==> src/rtl/multicycle_datapath_pkg.sv <==
// Shared encodings for the 16-bit multi-cycle datapath: ALU B-source selects, ALU function codes,
// opcodes and instruction field positions.
package multicycle_datapath_pkg;

  typedef enum logic [1:0] {
    SrcBReg  = 2'b00,
    SrcBOne  = 2'b01,
    SrcBImm  = 2'b10,
    SrcBZero = 2'b11
  } srcb_e;

  localparam logic [3:0] FN_ADD = 4'b0000;
  localparam logic [3:0] FN_SUB = 4'b0001;
  localparam logic [3:0] FN_AND = 4'b0010;
  localparam logic [3:0] FN_OR  = 4'b0011;
  localparam logic [3:0] FN_XOR = 4'b0100;
  localparam logic [3:0] FN_SLT = 4'b0101;
  localparam logic [3:0] FN_SHL = 4'b0110;
  localparam logic [3:0] FN_SHR = 4'b0111;

  localparam logic [2:0] OP_ADD  = 3'b001;
  localparam logic [2:0] OP_ADDI = 3'b010;
  localparam logic [2:0] OP_LW   = 3'b011;
  localparam logic [2:0] OP_SW   = 3'b100;
  localparam logic [2:0] OP_BEQ  = 3'b101;
  localparam logic [2:0] OP_NOP  = 3'b110;

  localparam int OP_HI = 15;
  localparam int OP_LO = 13;
  localparam int RD_HI = 12;
  localparam int RD_LO = 10;
  localparam int RS_HI = 9;
  localparam int RS_LO = 7;
  localparam int RT_HI = 6;
  localparam int RT_LO = 4;
  localparam int FN_HI = 3;
  localparam int FN_LO = 0;

  function automatic logic [15:0] sext7(input logic [6:0] v);
    return {{9{v[6]}}, v};
  endfunction

endpackage

==> src/rtl/multicycle_datapath_reg_file.sv <==
// Register file: two asynchronous read ports, one synchronous write port; r0 is hardwired to zero.
module multicycle_datapath_reg_file #(
  parameter int unsigned NREGS = 8,
  parameter int unsigned DW    = 16
) (
  input  logic                     i_clk,
  input  logic                     i_rst,
  input  logic                     i_we,
  input  logic [$clog2(NREGS)-1:0] i_waddr,
  input  logic [DW-1:0]            i_wdata,
  input  logic [$clog2(NREGS)-1:0] i_raddr_a,
  input  logic [$clog2(NREGS)-1:0] i_raddr_b,
  output logic [DW-1:0]            o_rdata_a,
  output logic [DW-1:0]            o_rdata_b
);

  logic [DW-1:0] r_regs [NREGS];

  always_ff @(posedge i_clk or posedge i_rst) begin
    if (i_rst) begin
      r_regs <= '{default: '0};
    end else if (i_we && (i_waddr != '0)) begin
      r_regs[i_waddr] <= i_wdata;
    end
  end

  assign o_rdata_a = (i_raddr_a == '0) ? '0 : r_regs[i_raddr_a];
  assign o_rdata_b = (i_raddr_b == '0) ? '0 : r_regs[i_raddr_b];

endmodule

==> src/rtl/multicycle_datapath.sv <==
// Datapath half of the multi-cycle CPU: PC/IR/MDR/A/B/ALUOut, register file and ALU, steered
// entirely by the control FSM's per-state strobes.
module multicycle_datapath
  import multicycle_datapath_pkg::*;
#(
  parameter int unsigned   DW       = 16,
  parameter int unsigned   NREGS    = 8,
  parameter logic [DW-1:0] RESET_PC = '0
) (
  input  logic          clk,
  input  logic          reset,
  input  logic          IorD,
  input  logic          MemWrite,
  input  logic          IRWrite,
  input  logic          MemtoReg,
  input  logic          Immsel,
  input  logic          RegWrite,
  input  logic          ALUSrcA,
  input  logic [1:0]    ALUsrcB,
  input  logic          PCsrc,
  input  logic          Branch,
  input  logic          PCWrite,
  input  logic          ALUctrl,
  output logic [2:0]    opcode,
  output logic [3:0]    func,
  output logic [DW-1:0] mem_addr,
  output logic [DW-1:0] mem_wdata,
  output logic          mem_we,
  input  logic [DW-1:0] mem_rdata,
  output logic [DW-1:0] pc_dbg
);

  logic [DW-1:0] r_pc, r_ir, r_mdr, r_a, r_b, r_aluout;
  logic [DW-1:0] w_rd_a, w_rd_b, w_wdata, w_imm, w_src_a, w_src_b, w_alu, w_pc_next;
  logic [6:0]    w_imm7;
  logic [3:0]    w_fn;
  logic          w_lt, w_zero;

  multicycle_datapath_reg_file #(
    .NREGS(NREGS),
    .DW   (DW)
  ) u_reg_file (
    .i_clk    (clk),
    .i_rst    (reset),
    .i_we     (RegWrite),
    .i_waddr  (r_ir[RD_HI:RD_LO]),
    .i_wdata  (w_wdata),
    .i_raddr_a(r_ir[RS_HI:RS_LO]),
    .i_raddr_b(r_ir[RT_HI:RT_LO]),
    .o_rdata_a(w_rd_a),
    .o_rdata_b(w_rd_b)
  );

  assign w_wdata = MemtoReg ? r_mdr : r_aluout;

  // Store/branch offsets are split around the rs/rt fields.
  assign w_imm7 = Immsel ? {r_ir[RD_HI:RD_LO], r_ir[FN_HI:FN_LO]} : r_ir[6:0];
  assign w_imm  = sext7(w_imm7);

  assign w_src_a = ALUSrcA ? r_a : r_pc;

  always_comb begin
    w_src_b = r_b;
    unique case (srcb_e'(ALUsrcB))
      SrcBReg:  w_src_b = r_b;
      SrcBOne:  w_src_b = DW'(1);
      SrcBImm:  w_src_b = w_imm;
      SrcBZero: w_src_b = '0;
    endcase
  end

  assign w_lt = $signed(w_src_a) < $signed(w_src_b);
  assign w_fn = ALUctrl ? FN_ADD : (Branch ? FN_SUB : r_ir[FN_HI:FN_LO]);

  always_comb begin
    w_alu = '0;
    case (w_fn)
      FN_ADD:  w_alu = w_src_a + w_src_b;
      FN_SUB:  w_alu = w_src_a - w_src_b;
      FN_AND:  w_alu = w_src_a & w_src_b;
      FN_OR:   w_alu = w_src_a | w_src_b;
      FN_XOR:  w_alu = w_src_a ^ w_src_b;
      FN_SLT:  w_alu = {{(DW-1){1'b0}}, w_lt};
      FN_SHL:  w_alu = w_src_a << w_src_b[3:0];
      FN_SHR:  w_alu = w_src_a >> w_src_b[3:0];
      default: w_alu = '0;
    endcase
  end

  assign w_zero    = (w_alu == '0);
  assign w_pc_next = PCsrc ? r_aluout : w_alu;

  always_ff @(posedge clk or posedge reset) begin
    if (reset) begin
      r_pc     <= RESET_PC;
      r_ir     <= '0;
      r_mdr    <= '0;
      r_a      <= '0;
      r_b      <= '0;
      r_aluout <= '0;
    end else begin
      r_mdr    <= mem_rdata;
      r_a      <= w_rd_a;
      r_b      <= w_rd_b;
      r_aluout <= w_alu;
      if (IRWrite) r_ir <= mem_rdata;
      if (PCWrite || (Branch && w_zero)) r_pc <= w_pc_next;
    end
  end

  assign opcode    = r_ir[OP_HI:OP_LO];
  assign func      = r_ir[FN_HI:FN_LO];
  assign mem_addr  = IorD ? r_aluout : r_pc;
  assign mem_wdata = r_b;
  assign mem_we    = MemWrite;
  assign pc_dbg    = r_pc;

endmodule

==> config.mk <==
export PLATFORM = asap7
export DESIGN_NAME = multicycle_datapath
export DESIGN_NICKNAME = d
export VERILOG_FILES = /design/src/rtl/multicycle_datapath_pkg.sv /design/src/rtl/multicycle_datapath_reg_file.sv /design/src/rtl/multicycle_datapath.sv
export SDC_FILE = /design/constraint.sdc
export NUM_CORES = 1
export LEC_CHECK = 0
export ABC_AREA = 1
export BUFFER_PORTS_ARGS = -buffer_cell BUFx4_ASAP7_75t_R
export CORE_ASPECT_RATIO = 1.1
export CORE_MARGIN = 1.5
export CORE_UTILIZATION = 55
export CORNER = WC
export CTS_BUF_LIST = BUFx2_ASAP7_75t_R BUFx4_ASAP7_75t_R BUFx8_ASAP7_75t_R
export DETAILED_ROUTE_END_ITERATION = 12
export MAX_ROUTING_LAYER = M5
export PLACE_DENSITY = 0.86
export SYNTH_ARGS = -nofsm -noshare
export SYNTH_HDL_FRONTEND = slang
export SYNTH_SLANG_ARGS = --single-unit
==> constraint.sdc <==
# times in ps, capacitances in fF
create_clock -name clk -period 1320 [get_ports clk]
set_input_delay 198 -clock clk [delete_from_list [all_inputs] [get_ports clk]]
set_output_delay 198 -clock clk [all_outputs]
set_load 2 [all_outputs]
==> results of run 1 <==
## stage by stage
step	setup WS (ps)	cell area, um^2	total power [uW]	TNS, ps
6_report	97.00	274.7	679.8	0
4_1_cts	112.8	274.7	675.9	0
2_1_floorplan	116.5	263.6	498.2	0
3_3_place_gp	20.05	268.2	549.8	0
5_1_grt	74.50	274.7	700.8	0
3_5_place_dp	-10.01	268.2	556.4	-73.57
## worst max-delay path, cell delays in order
cell and delay, ps:
BUFx4 54, NOR2x2 85, NAND2x1 64, NAND3x1 65
NAND2x2 44, NAND2x1 49, NOR2x1 32, AND2x2 39
OAI21x1 24, AND2x2 38, OAI21x1 20, AND2x4 34
OA21x2 36, AO21x1 41, FAx1 67, OR3x1 51
AND5x1 39, NAND2x1 16, AO21x1 29, AOI21x1 20
NAND2x1 39, INVx1 34, NAND3x2 103, NAND3x1 45
NAND2x2 25
## final cells by class
class,count,share of cell area
tap,166,0.01762
clock inverter,4,0.0009023
tie,208,0.03312
multi-input combinational,1486,0.5474
inverter,306,0.05095
timing repair buffer,115,0.04028
sequential,208,0.2870
clock buffer,42,0.02266
## where the power goes
| group | internal (uW) | leakage [uW] | switching [uW] |
|---|---|---|---|
| Combinational | 133 | 1.97 | 214 |
| Sequential | 186 | 0.472 | 24.4 |
| Clock | 68.8 | 0.116 | 51.5 |
| Total | 388 | 2.56 | 290 |
## cell families (layout without fill, tap and decap cells)
group | count (synthesis) | count (layout) | synth area share
AOI/OAI and AO/OA | 654 | 654 | 0.2686
xor gates and xnor gates | 11 | 11 | 0.006931
adders and majority gates | 4 | 4 | 0.002635
buffers and inverters | 446 | 467 | 0.09922
DFF | 208 | 208 | 0.3098
other | 1 | 208 | 0.0001719
and+or+nand+nor | 817 | 817 | 0.3127
## routing by layer
layer	vias up	track usage
M3	1778	0.2898
M1	7108	-
M7	-	-
M4	218	0.01978
M2	10550	0.2732
M5	0	0.03284
M6	0	-
## registers in the layout, indices dropped and copies added (netlist names)
signal             flops
r_ir                  16
r_mdr                 16
r_aluout              16
r_a                   16
pc_dbg                16
u_reg_file.r_regs    112
mem_wdata             16
## cells in the final DEF, fill, tap and decap left out, types with 3 or more instances in the layout
master,instances
AOI22x1,6
INVx1,277
INVx2,25
AND2x2,39
NOR2x1,339
AND3x1,12
NOR3x1,13
NAND3x1,56
OR3x1,15
XOR2x2,11
INVx3,5
AOI21x1,114
AO21x1,251
BUFx3,5
BUFx2,34
NAND2x1,292
NOR2x2,6
DFFASRHQNx1,208
TIEHIx1,208
OAI21x1,125
NAND2x2,31
AO32x1,65
OA21x2,81
BUFx4,84
BUFx8,31
OAI22x1,3
AOI211x1,3
OR2x2,7
## worst paths after layout
path / slack, ps / cells past startpoint / end / startpoint
max in group asynchronous: 962 / 3 / r_aluout[4] / reset
min in group asynchronous: 141 / 2 / u_reg_file.r_regs[51] / reset
setup reg to reg: 103 / 26 / pc_dbg[0] / r_ir[12]
setup / recovery: 97 / 25 / pc_dbg[0] / ALUsrcB[1]
hold reg to reg: 107 / 2 / u_reg_file.r_regs[108] / u_reg_file.r_regs[108]
hold / removal: 92 / 1 / r_mdr[2] / mem_rdata[2]
==> flow_summary.yaml, run 1 <==
yosys:
  synth-async-reset-ratio: 1.000
  syn_area_um2: 254.5
  synthCells: 2141
  netlist.area_leader.share: 0.3098
  yosys_most_used_dff: "DFFASRHQNx1"
  ys_top_cells_by_count: "339 x NOR2x1, 292 x NAND2x1, 284 x INVx1, 251 x AO21x1, 208 x DFFASRHQNx1"
  yosys-top-cells-area: "DFFASRHQNx1 31%, NOR2x1 12%, NAND2x1 10%"
  yosysWarnings: 1
  post-synth-top-area-cell: "DFFASRHQNx1"
  yosysMostFrequentCell: "NOR2x1"
  avgSynthCellArea_um2: 0.1189
  synth-seq-area-share: 0.3098
  ys_ff_latch: 208
  ys_types: 43
power:
  p_leak_uw: 2.560
  vdd.ir_drop.worst_v: 0.001716
  p_per_area_nw_per_um2: 2475
sta:
  worst_pin_slew_ps: 265.3
  slew-limit-headroom: 0.1709
  min_period_ps: 1223
  hold_slack_ps: 92.20
  post-route-period-util: 0.9265
  rsz0062_at_grt: "false"
  skew_ps: 8.116
  hold_violations: 0
  clock.fmax_mhz: 817.7
  setup_viol_count_final: 0
  report.final.slew_viol_count: 0
die:
  core_area_um2: 458.6
  ios: 87
  die_y_um: 25.56
  num_rows: 83
  die_w_um: 23.51
  start_util: 0.5549
  dieArea_um2: 600.9
finish:
  nNetsFinal: 2385
  final_util: 0.5989
  finalNonFillerCells: 2535
  seq_area_um2: 78.85
  nFillCells: 2216
  syn_to_final_growth_pct: 7.928
  diodes: 0
  multi_input_area_um2: 150.4
  drive_gt1_frac: 0.1579
global_routing:
  grt_pass1_wl_um: 9839
  grt_overflow_total: 0
  track_usage: 0.1661
  grt_pass1_vias: 17700
  grt_max_degree: 81
placement:
  port_buffers: 84
  hpwl_um: 4931
  place_congestion: 0.7572
  dp_cells: 2489
hold_path:
  hp-class: "input pin to register"
drt:
  firstDrtPassIters: 5
  wl_m4_um: 902
  viasPerCell: 7.751
  ant_nets: 0
  drc_errors: 0
  drt_iter0_drc: 439
  num_vias: 19650
  routed_wl_um: 6515
  m2Wirelength_um: 1843
  highest_layer: "M5"
  route.m3.wl_um: 3477
  wl_per_cell_um: 2.570
cts:
  cts_setup_buffers: 0
  h-tree-depth: 1
  cts.clk_slew.worst_paths_ps: 21
  cts-root-buf: "BUFx8"
  cts_made_buffers: 27
  tritoncts: "done"
  cts_buffer_depth: 3
  cts_hold_buf: 0
  ctsResizeCount: 0
  clk_latency_ps: 120
  cts.sinks: 208
setup_path:
  endpoint_kind: "register"
  arrival_ps: 1307
  path_class: "input pin to register"
  crit_path_start_kind: "input pin"
  crit_fanout: 17
  crit_required_ps: 1404
run:
  drv_cap: 0
run_status:
  status: "finished, final reports clean"
No activity file was read; power rests on OpenSTA's default activity.
==> run 2, diff against run 1 <==
--- a/config.mk
+++ b/config.mk
@@ -13,6 +13,7 @@
 export CORNER = WC
 export CTS_BUF_LIST = BUFx2_ASAP7_75t_R BUFx4_ASAP7_75t_R BUFx8_ASAP7_75t_R
 export DETAILED_ROUTE_END_ITERATION = 12
+export GPL_TIMING_DRIVEN = 0
 export MAX_ROUTING_LAYER = M5
 export PLACE_DENSITY = 0.86
 export SYNTH_ARGS = -nofsm -noshare
==> run 2 against run 1 <==
  * Via count increased by 3.4%
  * Final cell count is 4.3% higher
  * Register-to-register slack got worse by 3 ps
  * Count of clock-buffer cells in the layout is 1 lower
==> flow_summary.yaml, run 2 (synthesized netlist as in run 1, its figures left out) <==
finish:
  syn_to_final_growth_pct: 11.89
  largest_reg_flops: 112
  diodes: 0
  mostFrequentLayoutCell: "NOR2x1"
  largest-register: "u_reg_file.r_regs"
  nNetsFinal: 2492
  finalNonFillerCells: 2643
  mostFrequentLayoutCells: "339 x NOR2x1, 292 x NAND2x1, 283 x INVx1"
  drive_gt1_frac: 0.1922
setup_path:
  r2r-start: "r_ir[12]"
  crit_family: "simple AND/OR/NAND/NOR gates"
  slowest_delay_ps: 133
  cp_slowest_cell: "DFFASRHQNx1"
  crit_fanout: 10
  r2r_cells: 27
  critPathBufInv: 4
  path_depth: 27
  r2r_end: "pc_dbg[0]"
  crit_path_start_kind: "register"
  path_class: "register to register"
  crit_top_cell: "NAND2x1"
  arrival_ps: 1309
  crit_end: "pc_dbg[0]"
  endpoint_kind: "register"
  crit_start: "r_ir[12]"
  rrSetupSlack_ps: 100
  crit_required_ps: 1408
drt:
  drt_iter0_drc: 429
  ant_nets: 0
  viasPerCell: 7.686
  drc_errors: 0
  routed_wl_um: 6731
  num_vias: 20320
  wl_per_cell_um: 2.547
  firstDrtPassIters: 4
cts:
  cts_buffer_depth: 3
  cts.clk_slew.worst_paths_ps: 23
  clk_latency_ps: 122
  cts-root-buf: "BUFx8"
  cts_hold_buf: 0
  h-tree-depth: 1
  tritoncts: "done"
  ctsResizeCount: 0
  cts.sinks: 208
  cts_setup_buffers: 0
  cts_made_buffers: 25
sta:
  setup_viol_count_final: 0
  report.final.slew_viol_count: 0
  rsz0062_at_grt: "false"
  hold_violations: 0
  min_period_ps: 1220
  post-route-period-util: 0.9243
  worst_pin_slew_ps: 182.9
  clock.fmax_mhz: 819.6
  skew_ps: 10.60
  setup_tns_ps: 0
  slew-limit-headroom: 0.4286
die:
  ios: 87
  num_rows: 83
  die_y_um: 25.56
  die_w_um: 23.51
  dieArea_um2: 600.9
  core_area_um2: 458.6
  start_util: 0.5549
global_routing:
  grt_pass1_wl_um: 10120
  grt_max_degree: 41
  grt_pass1_vias: 18190
  track_usage: 0.1716
  grt_overflow_total: 0
run_status:
  status: "finished, final reports clean"
power:
  vdd.ir_drop.worst_v: 0.001896
  p_per_area_nw_per_um2: 2432
  p_leak_uw: 2.742
  power.total_uw: 692.7
placement:
  dp_cells: 2598
  hpwl_um: 5551
  place_congestion: 0.7941
  port_buffers: 79
hold_path:
  hp-class: "input pin to register"
run:
  drv_cap: 0
-- run 2: cell types whose count changed in the layout (fill, tap and decap cells not counted), moves of 4 or more --
| cell | delta |
|---|---|
| BUFx2 | +90 |
| BUFx3 | +9 |
| INVx2 | -7 |
| INVx1 | +6 |
| BUFx16f | +5 |
| BUFx4 | -4 |
-- run 2: area by class of cell --
cell class	instances	area, um^2
Sequential cell	208	78.85
Tie cell	208	9.098
Inverter	306	13.91
Multi-Input combinational cell	1486	150.4
Clock inverter	4	0.3062
Timing Repair Buffer	84	9.667
Fill cell	2223	173.9
Tap cell	166	4.841
Buffer	140	11.39
Clock buffer	41	6.357
-- run 2: power breakdown --
part / internal (uW) / leakage, uW / switching, uW
combinational: 139 / 2.15 / 219
clock: 71.3 / 0.121 / 51.3
sequential: 186 / 0.472 / 24.4
total: 395 / 2.74 / 295
-- run 2: metrics by stage --
stage	area, um^2	hold WS, ps	setup slack [ps]	util
2_1_floorplan	263.6	102.4	116.5	-
3_3_place_gp	276.5	106.1	-159.9	0.6028
3_5_place_dp	278.1	105.9	15.29	0.6064
4_1_cts	284.8	91.40	107.3	0.6209
5_1_grt	284.8	87.32	55.02	0.6209
6_report	284.8	90.99	99.87	0.6209
-- run 2: worst min-delay path by stage --
stage                      startpoint                      to  slack [ps]  cells past startpoint
4_1_cts                 mem_rdata[13]               r_mdr[13]          91                      1
3_3_place_gp    u_reg_file.r_regs[79]   u_reg_file.r_regs[79]         106                      2
6_report                 mem_rdata[1]                r_mdr[1]          91                      1
2_1_floorplan  u_reg_file.r_regs[111]  u_reg_file.r_regs[111]         102                      2
5_1_grt                 mem_rdata[12]               r_mdr[12]          87                      1
3_5_place_dp    u_reg_file.r_regs[98]   u_reg_file.r_regs[98]         106                      2
-- run 2: worst reg2reg max path, stage by stage, from the launching register on --
cell         delay (ps)
DFFASRHQNx1         133
INVx1                56
NAND2x1              25
AOI21x1              62
NOR2x1               66
NAND2x1              51
NAND2x2              35
INVx3                29
NOR2x1               28
AND2x2               42
OAI21x1              16
AND2x2               40
OAI21x1              20
AND2x4               34
OA21x2               36
AO21x1               48
FAx1                 65
OR3x1                53
AND5x1               39
NAND2x1              18
AO21x1               30
AOI21x1              25
NAND2x1              41
INVx1                34
NAND3x2              63
BUFx12f              53
NAND3x1              28
NAND2x2              19
-- run 2: routing by layer --
metal	track usage	part of all wire	up-vias	routed length [um]
M6	-	0	0	0
M1	-	-	7323	-
M7	-	0	-	0
M4	0.02239	0.13	247	882
M5	0.03044	0.042	0	280
M3	0.3064	0.54	1824	3637
M2	0.2748	0.29	10920	1931
==> run 3, diff against run 2 <==
--- a/config.mk
+++ b/config.mk
@@ -11,7 +11,6 @@
 export CORE_MARGIN = 1.5
 export CORE_UTILIZATION = 55
 export CORNER = WC
-export CTS_BUF_LIST = BUFx2_ASAP7_75t_R BUFx4_ASAP7_75t_R BUFx8_ASAP7_75t_R
 export DETAILED_ROUTE_END_ITERATION = 12
 export GPL_TIMING_DRIVEN = 0
 export MAX_ROUTING_LAYER = M5
==> run 3 against run 2 <==
  * First-iteration DRC count up 0.93%
  * Core utilization fell by 0.21 points
  * Clock power fell by 7%
  * Via count fell by 1.1%
  * Wire length hardly changed
  * Setup slack got worse by 0.92 ps
  * Die area did not move
  * Clock skew is 3.7 ps higher
  * Combinational power hardly changed
  * Fmax about the same
  * Critical path depth unchanged
  * Sequential share of layout area is 0.095 points higher
==> flow_summary.yaml, run 3 (synthesized netlist as in run 1, its figures left out) <==
hold_path:
  hp-class: "input pin to register"
  holdPathStages: 1
cts:
  tritoncts: "done"
  ctsResizeCount: 0
  cts.sinks: 208
  cts-root-buf: "BUFx8"
  cts_buffer_depth: 3
  clk_latency_ps: 123
  cts_made_buffers: 14
  cts.clk_slew.worst_paths_ps: 24
  cts_setup_buffers: 0
  cts_hold_buf: 0
  h-tree-depth: 1
sta:
  worst_pin_slew_ps: 185.2
  rsz0062_at_grt: "false"
  report.final.slew_viol_count: 0
  skew_ps: 14.32
  slew-limit-headroom: 0.4213
  setup_viol_count_final: 0
  min_period_ps: 1221
  hold_violations: 0
  post-route-period-util: 0.9250
  clock.fmax_mhz: 819.0
  fin_ws_ps: 98.95
setup_path:
  arrival_ps: 1308
  r2r_cells: 27
  path_class: "register to register"
  crit_fanout: 10
  crit_family: "simple AND/OR/NAND/NOR gates"
  endpoint_kind: "register"
  slowest_delay_ps: 132
  critPathBufInv: 4
  crit_required_ps: 1407
  cp_slowest_cell: "DFFASRHQNx1"
  path_depth: 27
  crit_top_cell: "NAND2x1"
  crit_path_start_kind: "register"
drt:
  wl_per_cell_um: 2.566
  drt_iter0_drc: 433
  firstDrtPassIters: 5
  ant_nets: 0
  wl_m4_um: 869
  routed_wl_um: 6728
  viasPerCell: 7.661
  route.m3.wl_um: 3684
  m2Wirelength_um: 1922
  drc_errors: 0
  num_vias: 20090
die:
  core_area_um2: 458.6
  num_rows: 83
  die_y_um: 25.56
  ios: 87
  start_util: 0.5549
  die_w_um: 23.51
  dieArea_um2: 600.9
finish:
  mostFrequentLayoutCells: "339 x NOR2x1, 292 x NAND2x1, 283 x INVx1"
  syn_to_final_growth_pct: 11.51
  diodes: 0
  largest-register: "u_reg_file.r_regs"
  largest_reg_flops: 112
  drive_gt1_frac: 0.1853
  nNetsFinal: 2481
  finalNonFillerCells: 2622
  mostFrequentLayoutCell: "NOR2x1"
global_routing:
  grt_overflow_total: 0
  grt_max_degree: 41
  grt_pass1_vias: 18080
  grt_pass1_wl_um: 10120
  track_usage: 0.1715
placement:
  port_buffers: 79
  pre_cts_slack_ps: 15.29
  place_congestion: 0.7941
  hpwl_um: 5551
  dp_cells: 2598
power:
  p_per_area_nw_per_um2: 2410
  combPwrFrac: 0.526
  vdd.ir_drop.worst_v: 0.001837
  p_int_uw: 384.0
  p_leak_uw: 2.731
  seqPwrFrac: 0.308
  pwr-share-clk: 0.166
  switching_share: 0.4346
  p_switching_uw: 297.2
run_status:
  status: "finished, final reports clean"
run:
  drv_cap: 0
-- run 3: cell types whose count changed in the layout (fill, tap and decap cells not counted), moves of 2 or more --
cell	delta
BUFx16f	+11
BUFx2	-7
INVx4	+3
BUFx8	-27
INVx2	-2
-- run 3: layout make-up --
class	count	area, um^2
Buffer	140	11.39
Clock buffer	18	4.651
Clock inverter	6	1.035
Fill cell	2224	174.8
Inverter	306	13.91
Multi-Input combinational cell	1486	150.4
Sequential cell	208	78.85
Tap cell	166	4.841
Tie cell	208	9.098
Timing Repair Buffer	84	9.667
-- run 3: worst paths after layout --
check	to	slack, ps	startpoint
max	pc_dbg[0]	99	r_ir[12]
min	r_mdr[1]	89	mem_rdata[1]
max reg2reg	pc_dbg[0]	99	r_ir[12]
min reg2reg	u_reg_file.r_regs[96]	108	u_reg_file.r_regs[96]
max in group asynchronous	r_aluout[14]	977	reset
min in group asynchronous	mem_wdata[0]	107	reset
-- run 3: layer usage --
metal	GRT usage	up-vias	share of wire
M3	0.3103	1779	0.55
M2	0.2732	10790	0.29
M7	-	-	0
M6	-	0	0
M1	-	7291	-
M5	0.02671	0	0.037
M4	0.02239	224	0.13
-- run 3: stage by stage --
step / area [um^2] / power [uW] / TNS [ps] / hold slack (ps) / utilization
6_report: 283.8 / 683.9 / 0 / 89.04 / 0.6188
5_1_grt: 283.8 / 704.3 / 0 / 83.52 / 0.6188
4_1_cts: 283.8 / 679.5 / 0 / 87.42 / 0.6188
3_5_place_dp: 278.1 / 566.4 / 0 / 105.9 / 0.6064
3_3_place_gp: 276.5 / 560.7 / -30565 / 106.1 / 0.6028
2_1_floorplan: 263.6 / 498.2 / 0 / 102.4 / -
-- run 3: power by group through the flow --
stage	combinational [uW]	clock [uW]	sequential, uW
finish	360	114	210
global route	373	119	212
CTS	355	114	210
detailed placement	354	0	213
global placement	347	0	213
floorplan	288	0	210
